<file path="config.mk">
export PLATFORM = asap7
export DESIGN_NAME = sd_window_scheduler
export DESIGN_NICKNAME = d
export VERILOG_FILES = /design/src/rtl/sd_window_scheduler.sv
export SDC_FILE = /design/constraint.sdc
export NUM_CORES = 1
export LEC_CHECK = 0
export BUFFER_PORTS_ARGS = -buffer_cell BUFx2_ASAP7_75t_R
export CAP_MARGIN = 40
export CORE_UTILIZATION = 40
export CORNER = BC
export DETAILED_ROUTE_END_ITERATION = 8
export PLACE_DENSITY = 0.6
export SYNTH_ARGS = -nofsm -noshare
export SYNTH_HDL_FRONTEND = slang
export SYNTH_SLANG_ARGS = --single-unit
</file>
<file path="constraint.sdc">
# times in ps, capacitances in fF
create_clock -name clk -period 510 [get_ports clk]
set_clock_uncertainty 5 [all_clocks]
set_input_delay 102 -clock clk [delete_from_list [all_inputs] [get_ports clk]]
set_output_delay 102 -clock clk [all_outputs]
set_load 1 [all_outputs]
</file>
<file path="src/rtl/sd_window_scheduler.sv">
// Shares one density accumulator across N_CH sigma-delta bitstreams,
// publishing one {channel, ones-count} result per enabled channel per pass.
//
// Ports:
//   clk, rst        rising-edge clock, synchronous active-high reset
//   sd_bs[N_CH]     bitstreams, bit i = channel i
//   ch_en[N_CH]     enable mask, latched at the start of each pass
//   start           begins a pass from IDLE
//   continuous      sampled at pass end, 1 = chain straight into a new pass
//   stop            abort to IDLE, drops any pending result
//   res_valid/ready result handshake, res_data = count, res_ch = channel
//   busy            high whenever not IDLE
//   pass_done       one-cycle pulse after the last result of a pass transfers
module sd_window_scheduler #(
    parameter int N_CH   = 4,
    parameter int PERIOD = 60,
    parameter int WIDTH  = 6,
    parameter int SETTLE = 2,
    localparam int CHW   = (N_CH > 1) ? $clog2(N_CH) : 1
) (
    input  logic             clk,
    input  logic             rst,
    input  logic [N_CH-1:0]  sd_bs,
    input  logic [N_CH-1:0]  ch_en,
    input  logic             start,
    input  logic             continuous,
    input  logic             stop,
    output logic             res_valid,
    input  logic             res_ready,
    output logic [WIDTH-1:0] res_data,
    output logic [CHW-1:0]   res_ch,
    output logic             busy,
    output logic             pass_done
);

    localparam int CNT_MAX  = (PERIOD > SETTLE) ? PERIOD : SETTLE;
    localparam int CW       = $clog2(CNT_MAX + 1);
    localparam int SET_LAST = (SETTLE > 0) ? SETTLE - 1 : 0;

    typedef enum logic [1:0] {
        S_IDLE,
        S_SETTLE,
        S_ACCUM,
        S_PUBLISH
    } state_t;

    // Every channel window is entered through this state.
    localparam state_t FIRST = (SETTLE == 0) ? S_ACCUM : S_SETTLE;

    state_t           state_q, state_d;
    logic [N_CH-1:0]  mask_q;
    logic [CHW-1:0]   ch_q;
    logic [CW-1:0]    cnt_q;
    logic [WIDTH-1:0] sum_q;
    logic [WIDTH-1:0] data_q;
    logic [CHW-1:0]   rch_q;
    logic             valid_q;
    logic             done_q;

    logic [CHW-1:0]   lo_ch, hi_ch;
    logic             lo_found, hi_found;
    logic             bit_in;
    logic             set_last, per_last;

    assign bit_in   = sd_bs[ch_q];
    assign set_last = (cnt_q == CW'(SET_LAST));
    assign per_last = (cnt_q == CW'(PERIOD - 1));

    // lo_*: lowest bit of the live ch_en (pass start).
    // hi_*: next latched channel above the current one.
    always_comb begin
        lo_ch    = '0;
        lo_found = 1'b0;
        hi_ch    = '0;
        hi_found = 1'b0;
        for (int i = N_CH - 1; i >= 0; i--) begin
            if (ch_en[i]) begin
                lo_ch    = CHW'(i);
                lo_found = 1'b1;
            end
            if (mask_q[i] && (CHW'(i) > ch_q)) begin
                hi_ch    = CHW'(i);
                hi_found = 1'b1;
            end
        end
    end

    always_ff @(posedge clk) begin
        if (rst) state_q <= S_IDLE;
        else     state_q <= state_d;
    end

    always_comb begin
        state_d = state_q;
        unique case (state_q)
            S_IDLE:
                if (start && lo_found) state_d = FIRST;
            S_SETTLE:
                if (set_last) state_d = S_ACCUM;
            S_ACCUM:
                if (per_last) state_d = S_PUBLISH;
            S_PUBLISH:
                if (res_ready) begin
                    if (hi_found)
                        state_d = FIRST;
                    else if (continuous && lo_found)
                        state_d = FIRST;
                    else
                        state_d = S_IDLE;
                end
            default:
                state_d = S_IDLE;
        endcase
        if (stop) state_d = S_IDLE;
    end

    always_ff @(posedge clk) begin
        if (rst) begin
            mask_q  <= '0;
            ch_q    <= '0;
            cnt_q   <= '0;
            sum_q   <= '0;
            data_q  <= '0;
            rch_q   <= '0;
            valid_q <= 1'b0;
            done_q  <= 1'b0;
        end else begin
            done_q <= 1'b0;
            if (stop) begin
                valid_q <= 1'b0;
                sum_q   <= '0;
                cnt_q   <= '0;
            end else begin
                unique case (state_q)
                    S_IDLE:
                        if (start && lo_found) begin
                            mask_q <= ch_en;
                            ch_q   <= lo_ch;
                            cnt_q  <= '0;
                            sum_q  <= '0;
                        end
                    S_SETTLE:
                        cnt_q <= set_last ? '0 : cnt_q + CW'(1);
                    S_ACCUM:
                        if (per_last) begin
                            data_q  <= sum_q + WIDTH'(bit_in);
                            rch_q   <= ch_q;
                            valid_q <= 1'b1;
                            sum_q   <= '0;
                            cnt_q   <= '0;
                        end else begin
                            sum_q <= sum_q + WIDTH'(bit_in);
                            cnt_q <= cnt_q + CW'(1);
                        end
                    S_PUBLISH:
                        if (res_ready) begin
                            valid_q <= 1'b0;
                            if (hi_found) begin
                                ch_q <= hi_ch;
                            end else begin
                                done_q <= 1'b1;
                                if (continuous && lo_found) begin
                                    mask_q <= ch_en;
                                    ch_q   <= lo_ch;
                                end
                            end
                        end
                    default: ;
                endcase
            end
        end
    end

    always_comb begin
        busy      = (state_q != S_IDLE);
        res_valid = valid_q;
        res_data  = data_q;
        res_ch    = rch_q;
        pass_done = done_q;
    end

endmodule

</file>
==> flow_summary_export.csv, run 1 <==
group,metric,value,unit
run_status,outcome,"finished clean",
logic_synthesis,ys.flop_type,"DFFHQNx1",
clock_tree,path_clk_slew,24,ps
clock_tree,clock-root-buffer,"BUFx2",
worst_setup_path,cp_data_required_time,403,ps
logic_synthesis,yosysTopAreaCell,"DFFHQNx1",
worst_setup_path,cp-start-kind,"flop",
die,pin_count,25,
die,initial_core_util,0.418,
routing,detail-route-antenna-nets,0,
worst_setup_path,arrival,147,ps
clock_tree,cts.sinks,29,
worst_setup_path,max_stage_delay,63,ps
logic_synthesis,synth_most_common_cell,"INVx1",
global_route,grt_usage,0.0613,
pwr,power_density,6160,nW/um^2
global_route,grt_pass1_wl,807,um
clock_tree,cts_max_level,2,
routing,first_pass_iters,4,
logic_synthesis,async_reset_ff_frac,0,
logic_synthesis,ys_types,34,
global_route,grt_max_degree,16,
routing,routed_wl,492,um
worst_setup_path,cp.depth,3,
sta,setup_viol,0,
die,fp.dieArea,103,um^2
routing,wl_m2,199,um
logic_synthesis,synth_area_leaders,"DFFHQNx1 32%, AO21x1 7.3%, OA211x2 6.6%",
placement,place_ws,239,ps
logic_synthesis,ys_ff_latch,29,
routing,vias_per_cell,6.67,
sta,fin_ws,256,ps
die,rows,29,
die,dieHeight,10.1,um
sta,hold_viol_final,0,
sta,hold_ws,36.5,ps
clock_tree,cts_buffers,5,
clock_tree,worstSkewPairLatency,38,ps
clock_tree,cts_tree,"done",
sta,timing.slew.headroom,0.792,
worst_setup_path,worstSetupPathType,"flop to output port",
sta,fin_crit_sh,0.498,
routing,drtIter0Drc,49,
clock_tree,ctsResizeCount,0,
logic_synthesis,yosysSeqAreaShare,0.319,
finish,n_fill_cell,337,
worst_setup_path,critical_path.max_fanout,10,
routing,m4WireLength,39,um
logic_synthesis,syn-num-nets,235,
logic_synthesis,synthTopCellsByCount,"33 x INVx1, 29 x DFFHQNx1, 22 x AO21x1",
global_route,grt_pass1_vias,1880,
sta,slew_viol_final,0,
sta,fmax,3930,MHz
placement,gp_congestion,0.561,
flow_run,max_cap_violations,0,
clock_tree,cts_setup_buffers,0,
sta,min_period,254,ps
worst_setup_path,end_kind,"output port",
logic_synthesis,yosysWarnings,1,
logic_synthesis,syn_inst,221,
routing,route.detailed.drc,0,
finish,layout-drive-gt1-share,0.329,
routing,m3_length,234,um
hold_path,hp-class,"flop to flop",
pwr,leakage,18.6,nW
pwr,ir_worst_vdd,1240,uV
hold_path,hold_depth,1,
placement,place_hpwl,375,um
finish,final_core_util,0.469,
placement,placement.io_buffers,24,
sta,tns,0,ps
clock_tree,clk_path_buf_depth,2,
routing,num_vias,2008,
worst_setup_path,ff2ff_path_depth,5,
logic_synthesis,netlist_area,26.5,um^2
worst_setup_path,crit_family,"flip-flops",
sta,worstMarginPinSlew,66.6,ps
logic_synthesis,syn_avg_cell_area,0.120,um^2
clock_tree,cts_hold_buf,0,
worst_setup_path,crit_buf_inv,2,
finish,fin_nets,256,
global_route,globalRouteOverflowTotal,0,
finish,n_antenna_cell,0,
routing,routedWlPerCell,1.63,um
die,core_region_area,63.4,um^2
sta,rsz0062_at_grt,"no",
finish,area_growth_syn_to_layout,12.0,%
worst_setup_path,cp_slowest_cell,"DFFHQNx1",
worst_setup_path,cp_cell_sequence,"AND2x4, INVx3, BUFx2",
die,die_x,10.1,um
logic_synthesis,synth_top_area_frac,0.319,
## flip-flops by register name, summed over array words and instances (netlist names), 2 cells and up
register	count
cnt_q	6
res_data	6
sum_q	6
mask_q	3
ch_q	2
res_ch	2
state_q	2
## worst reg2reg max path, stage delays in order (launching register included)
cell	delay [ps]
DFFHQNx1	63
INVx1	28
AND3x1	33
AND2x2	23
AND5x1	31
OR3x2	14
## layer usage
layer | track usage | vias to the layer above | part of all wire
M1 | - | 824 | -
M2 | 0.137 | 1071 | 0.40
M3 | 0.119 | 93 | 0.48
M4 | 0.0203 | 20 | 0.079
M5 | 0.0237 | 0 | 0.039
M6 | 0 | 0 | 0
M7 | 0 | - | 0
## worst paths after layout
check                  start           to  slack, ps
hold / removal      sum_q[1]     sum_q[1]         36
hold reg to reg     sum_q[1]     sum_q[1]         36
setup reg to reg  state_q[1]  res_data[5]        306
setup / recovery  state_q[1]         busy        256
## cell families after synthesis
group,synth area share
XOR/XNOR,0.0242
AND/OR/NAND/NOR,0.284
AO/OA/AOI/OAI,0.275
flip-flops,0.319
buffers and inverters,0.0984
## layout by cell type, fill, tap and decap left out, drive strengths merged
cell,n
NOR2,12
AND5,3
OR2,4
AND2,11
XNOR2,4
AOI22,2
AO22,1
AND3,11
DFFHQN,29
AO21,22
AO33,2
AND4,6
NOR3,2
AOI21,5
OAI21,4
OA211,15
INV,34
NAND2,14
BUF,32
OR4,5
OA21,6
AO32,7
AO221,3
NAND3,2
OR3,7
## report_power, final
group | leakage, nW | internal (mW) | total (mW) | switching, mW
combinational | 13.2 | 0.0122 | 0.0264 | 0.0142
clock | 0.620 | 0.0357 | 0.0676 | 0.0319
sequential | 4.77 | 0.0869 | 0.0891 | 0.00218
## metrics by stage
stage                     cell area [um^2]  power (mW)  cells
after floorplan                       26.5       0.116    221
after global placement                28.9       0.119    293
after detailed placement              28.9       0.119    293
after CTS                             29.7       0.185    301
after global routing                  29.7       0.188    301
final                                 29.7       0.183    301
## final cells by class
| cell class | instances | area, um^2 | share of cell area |
|---|---|---|---|
| inverter | 34 | 1.52 | 0.0510 |
| tap | 58 | 1.69 | 0.0569 |
| timing repair buffer | 24 | 1.75 | 0.0589 |
| multi-input combinational | 148 | 15.5 | 0.521 |
| sequential | 29 | 8.46 | 0.285 |
| clock buffer | 8 | 0.831 | 0.0280 |
Note: power is estimated with default switching activity, not from simulation.
==> run 2, diff against run 1 <==
--- a/config.mk
+++ b/config.mk
@@ -10,7 +10,7 @@
 export CORE_UTILIZATION = 40
 export CORNER = BC
 export DETAILED_ROUTE_END_ITERATION = 8
-export PLACE_DENSITY = 0.6
+export PLACE_DENSITY = 0.62
 export SYNTH_ARGS = -nofsm -noshare
 export SYNTH_HDL_FRONTEND = slang
 export SYNTH_SLANG_ARGS = --single-unit
==> constraint.sdc (replaced) <==
# times in ps, capacitances in fF
create_clock -name clk -period 210 [get_ports clk]
set_clock_uncertainty 5 [all_clocks]
set_input_delay 42 -clock clk [delete_from_list [all_inputs] [get_ports clk]]
set_output_delay 42 -clock clk [all_outputs]
set_load 1 [all_outputs]
==> run 2 against run 1 <==
Compared with the run above:
- total power increased by 150%
- routed wire length increased by 2.6%
- clock power increased by 140%
- register-to-register slack got worse by 290 ps
- via count increased by 4.8%
- sequential cell count unchanged
- clock-buffer cell count unchanged
- critical endpoint is now res_data[5]
- cell area increased by 4.1%
==> flow_summary_export.csv, run 2 (synthesis results as in run 1) <==
group,metric,value,unit
placement,gp_congestion,0.563,
sta,rsz0062_at_grt,"no",
global_route,grt_max_degree,15,
worst_setup_path,max_stage_delay,57,ps
finish,n_fill_cell,371,
finish,fin_nets,270,
routing,first_pass_iters,2,
routing,route.detailed.drc,0,
sta,fin_crit_sh,0.927,
sta,tns,0,ps
pwr,leakage,20.0,nW
hold_path,hp-class,"input pin to flop",
clock_tree,cts_buffers,5,
pwr,ir_worst_vdd,2730,uV
die,core_region_area,63.4,um^2
die,rows,29,
worst_setup_path,arrival,221,ps
worst_setup_path,critical_path.max_fanout,7,
worst_setup_path,cp-startpoint,"state_q[1]",
sta,min_period,195,ps
placement,placement.io_buffers,24,
routing,routedWlPerCell,1.60,um
finish,final_common_cell,"INVx1",
clock_tree,clock-root-buffer,"BUFx2",
global_route,grt_pass1_vias,1905,
worst_setup_path,ff2ff_path_depth,5,
clock_tree,clk_path_buf_depth,2,
worst_setup_path,cp-start-kind,"flop",
finish,final_cell_mix,"33 x INVx1, 29 x DFFHQNx1, 29 x BUFx2, 22 x AO21x1, 15 x OA211x2",
sta,hold_viol_final,0,
routing,routed_wl,505,um
die,pin_count,25,
global_route,grt_pass1_wl,841,um
run_status,outcome,"finished clean",
clock_tree,path_clk_slew,22,ps
sta,setup_viol,0,
clock_tree,cts_setup_buffers,0,
worst_setup_path,timing.rr.start,"state_q[1]",
clock_tree,cts.sinks,29,
worst_setup_path,cp_slowest_cell,"DFFHQNx1",
worst_setup_path,worstSetupPathType,"flop to flop",
clock_tree,ctsResizeCount,0,
finish,seqCellArea,8.46,um^2
finish,multi_input_area,15.5,um^2
pwr,power_density,14600,nW/um^2
hold_path,hold_depth,2,
global_route,globalRouteOverflowTotal,0,
hold_path,min_from,"res_ready",
sta,fmax,5140,MHz
placement,place_hpwl,393,um
routing,num_vias,2104,
routing,drtIter0Drc,69,
global_route,grt_usage,0.0637,
die,initial_core_util,0.418,
routing,detail-route-antenna-nets,0,
finish,area_growth_syn_to_layout,16.6,%
sta,timing.slew.headroom,0.848,
clock_tree,cts_hold_buf,0,
worst_setup_path,cp_data_required_time,237,ps
sta,worstMarginPinSlew,48.8,ps
worst_setup_path,end_kind,"flop",
pwr,finalPower,0.451,mW
worst_setup_path,cp_cell_sequence,"INVx1, AND3x1, AND2x2, AND5x1, OR3x2",
flow_run,max_cap_violations,0,
clock_tree,cts_max_level,2,
finish,n_antenna_cell,0,
clock_tree,worstSkewPairLatency,38,ps
clock_tree,cts_tree,"done",
sta,slew_viol_final,0,
routing,vias_per_cell,6.68,
die,fp.dieArea,103,um^2
finish,layout-drive-gt1-share,0.366,
die,dieHeight,10.1,um
die,die_x,10.1,um
[run 2: changes by cell type in the layout (fill, tap and decap cells not counted)]
cell and delta:
BUFx3 +14
[run 2: path summary, 6_finish.rpt]
kind                      end  slack, ps
setup / recovery  res_data[5]         15
hold / removal      pass_done         13
setup reg to reg  res_data[5]         15
hold reg to reg      sum_q[1]         42
[run 2: where the power goes]
group | internal [mW] | switching [mW]
clock network | 0.0867 | 0.0787
registers | 0.211 | 0.00441
logic | 0.0340 | 0.0366
total | 0.332 | 0.120
[run 2: worst max-delay path: cells and delay by family, from the launching register on]
kind | cells | cell delay [ps]
simple gates | 4 | 101
flops | 1 | 57
buf+inv | 1 | 25
[run 2: stage by stage]
stage / hold slack, ps / setup WS (ps) / util / cell area [um^2] / instances
global placement: 41.0 / 13.1 / 0.475 / 30.1 / 307
detailed placement: 41.2 / 9.49 / 0.475 / 30.1 / 307
finish: 12.7 / 15.3 / 0.488 / 30.9 / 315
global route: 11.6 / 10.8 / 0.488 / 30.9 / 315
CTS: 12.1 / 15.7 / 0.488 / 30.9 / 315
floorplan: 33.7 / 20.2 / - / 26.5 / 221
[run 2: final cells by class]
type / instances / area share
Multi-Input combinational cell: 148 / 0.500
Clock buffer: 8 / 0.0269
Timing Repair Buffer: 38 / 0.0961
Inverter: 34 / 0.0490
Sequential cell: 29 / 0.273
Tap cell: 58 / 0.0547
[run 2: metal layers]
metal | vias up | wire length [um] | GRT usage
M5 | 0 | 19 | 0.0241
M3 | 101 | 240 | 0.123
M7 | - | 0 | 0
M1 | 852 | - | -
M4 | 19 | 31 | 0.0174
M6 | 0 | 0 | 0
M2 | 1132 | 214 | 0.147
==> run 3, diff against run 2 <==
--- a/config.mk
+++ b/config.mk
@@ -10,7 +10,6 @@
 export CORE_UTILIZATION = 40
 export CORNER = BC
 export DETAILED_ROUTE_END_ITERATION = 8
-export PLACE_DENSITY = 0.62
 export SYNTH_ARGS = -nofsm -noshare
 export SYNTH_HDL_FRONTEND = slang
 export SYNTH_SLANG_ARGS = --single-unit
==> run 3 against run 2 <==
Compared with the run above:
- clock-buffer cell count unchanged
- non-clock buffer count up 1
- setup slack better by 1.2 ps
- critical path type unchanged
- die area unchanged
- cell area up 0.52%
- core utilization up 0.25 points
- sequential share of layout area down 0.14 points
==> flow_summary_export.csv, run 3 (synthesis results as in run 1) <==
group,metric,value,unit
worst_setup_path,cp_cell_sequence,"NAND2x1, OA211x2, OR3x4, OR4x1, OAI21x1",
sta,slew_viol_final,0,
finish,layout-drive-gt1-share,0.368,
worst_setup_path,timing.rr.start,"ch_q[0]",
placement,gp_congestion,0.558,
finish,n_antenna_cell,0,
die,die_x,10.1,um
sta,hold_viol_final,0,
die,rows,29,
global_route,grt_usage,0.0634,
worst_setup_path,cp_data_required_time,234,ps
pwr,finalPower,0.465,mW
clock_tree,cts_setup_buffers,0,
finish,n_fill_cell,356,
worst_setup_path,max_stage_delay,58,ps
hold_path,min_from,"res_ready",
global_route,grt_max_degree,15,
sta,fin_crit_sh,0.922,
worst_setup_path,worstSetupPathType,"flop to flop",
clock_tree,cts.sinks,29,
worst_setup_path,cp-startpoint,"ch_q[0]",
worst_setup_path,crit_family,"simple AND/OR/NAND/NOR gates",
sta,hold_ws,12.2,ps
routing,top_layer_used,"M5",
routing,vias_per_cell,6.63,
placement,place_ws,11.4,ps
clock_tree,path_clk_slew,22,ps
finish,final_cell_mix,"33 x INVx1, 30 x BUFx2, 29 x DFFHQNx1, 22 x AO21x1",
routing,routed_wl,512,um
routing,num_vias,2096,
clock_tree,cts_tree,"done",
placement,placement.io_buffers,24,
pwr,ir_worst_vdd,3200,uV
sta,fmax,5170,MHz
pwr,power_density,15000,nW/um^2
pwr,leakage,20.2,nW
worst_setup_path,end_kind,"flop",
sta,rsz0062_at_grt,"no",
worst_setup_path,crit_buf_inv,0,
clock_tree,worstSkewPairLatency,37,ps
finish,final_common_cell,"INVx1",
die,core_region_area,63.4,um^2
sta,tns,0,ps
clock_tree,clk_path_buf_depth,2,
clock_tree,cts_hold_buf,0,
routing,drtIter0Drc,59,
finish,seqCellArea,8.46,um^2
global_route,grt_pass1_vias,1931,
clock_tree,cts_buffers,5,
flow_run,max_cap_violations,0,
clock_tree,ctsResizeCount,0,
routing,wl_m2,208,um
sta,min_period,194,ps
sta,setup_viol,0,
routing,routedWlPerCell,1.62,um
clock_tree,clock-root-buffer,"BUFx2",
routing,detail-route-antenna-nets,0,
finish,stdcell_area,31.1,um^2
global_route,globalRouteOverflowTotal,0,
clock_tree,cts_max_level,2,
die,initial_core_util,0.418,
finish,area_growth_syn_to_layout,17.2,%
placement,placed_area,30.2,um^2
worst_setup_path,arrival,217,ps
die,fp.dieArea,103,um^2
global_route,grt_pass1_wl,834,um
sta,timing.slew.headroom,0.847,
placement,place_hpwl,403,um
finish,multi_input_area,15.5,um^2
routing,route.detailed.drc,0,
routing,first_pass_iters,4,
run_status,outcome,"finished clean",
sta,worstMarginPinSlew,48.9,ps
worst_setup_path,cp_slowest_cell,"DFFHQNx1",
finish,fin_nets,271,
die,dieHeight,10.1,um
worst_setup_path,critical_path.max_fanout,8,
sta,fin_ws,16.5,ps
worst_setup_path,cp-start-kind,"flop",
routing,m4WireLength,33,um
die,pin_count,25,
routing,m3_length,249,um
hold_path,hp-class,"input pin to flop",
[run 3: cell types whose count changed in the layout (fill, tap and decap cells not counted), sizes merged]
cell	before	now
BUF	46	47
[run 3: routing by layer]
metal  vias up  track usage
M5           0       0.0232
M2        1118        0.141
M1         854            -
M3         104        0.126
M6           0            0
M4          20       0.0187
M7           -            0
[run 3: final timing paths]
check                endpoint  slack [ps]  depth (start not counted)
setup / recovery     sum_q[1]          16                          5
hold / removal      pass_done          12                          2
setup reg to reg     sum_q[1]          16                          5
hold reg to reg   res_data[4]          41                          2
[run 3: cell type report]
type | instances | share of cell area
clock buffer | 8 | 0.0291
inverter | 34 | 0.0488
multi-input combinational | 148 | 0.497
sequential | 29 | 0.272
tap | 58 | 0.0544
timing repair buffer | 39 | 0.0985
[run 3: through the flow]
| step | util | cells |
|---|---|---|
| floorplan | - | 221 |
| global placement | 0.476 | 308 |
| finish | 0.490 | 316 |
| detailed placement | 0.476 | 308 |
| global route | 0.490 | 316 |
| CTS | 0.490 | 316 |
[run 3: worst reg2reg max path, stage delays in order, from the launching register on]
cell and delay [ps]:
DFFHQNx1 58, NAND2x1 9, OA211x2 36, OR3x4 42
OR4x1 30, OAI21x1 6
[run 3: power breakdown]
| part | leakage, nW | internal (mW) | switching [mW] |
|---|---|---|---|
| Combinational | 14.8 | 0.0343 | 0.0368 |
| Sequential | 4.77 | 0.211 | 0.00433 |
| Clock | 0.718 | 0.102 | 0.0767 |
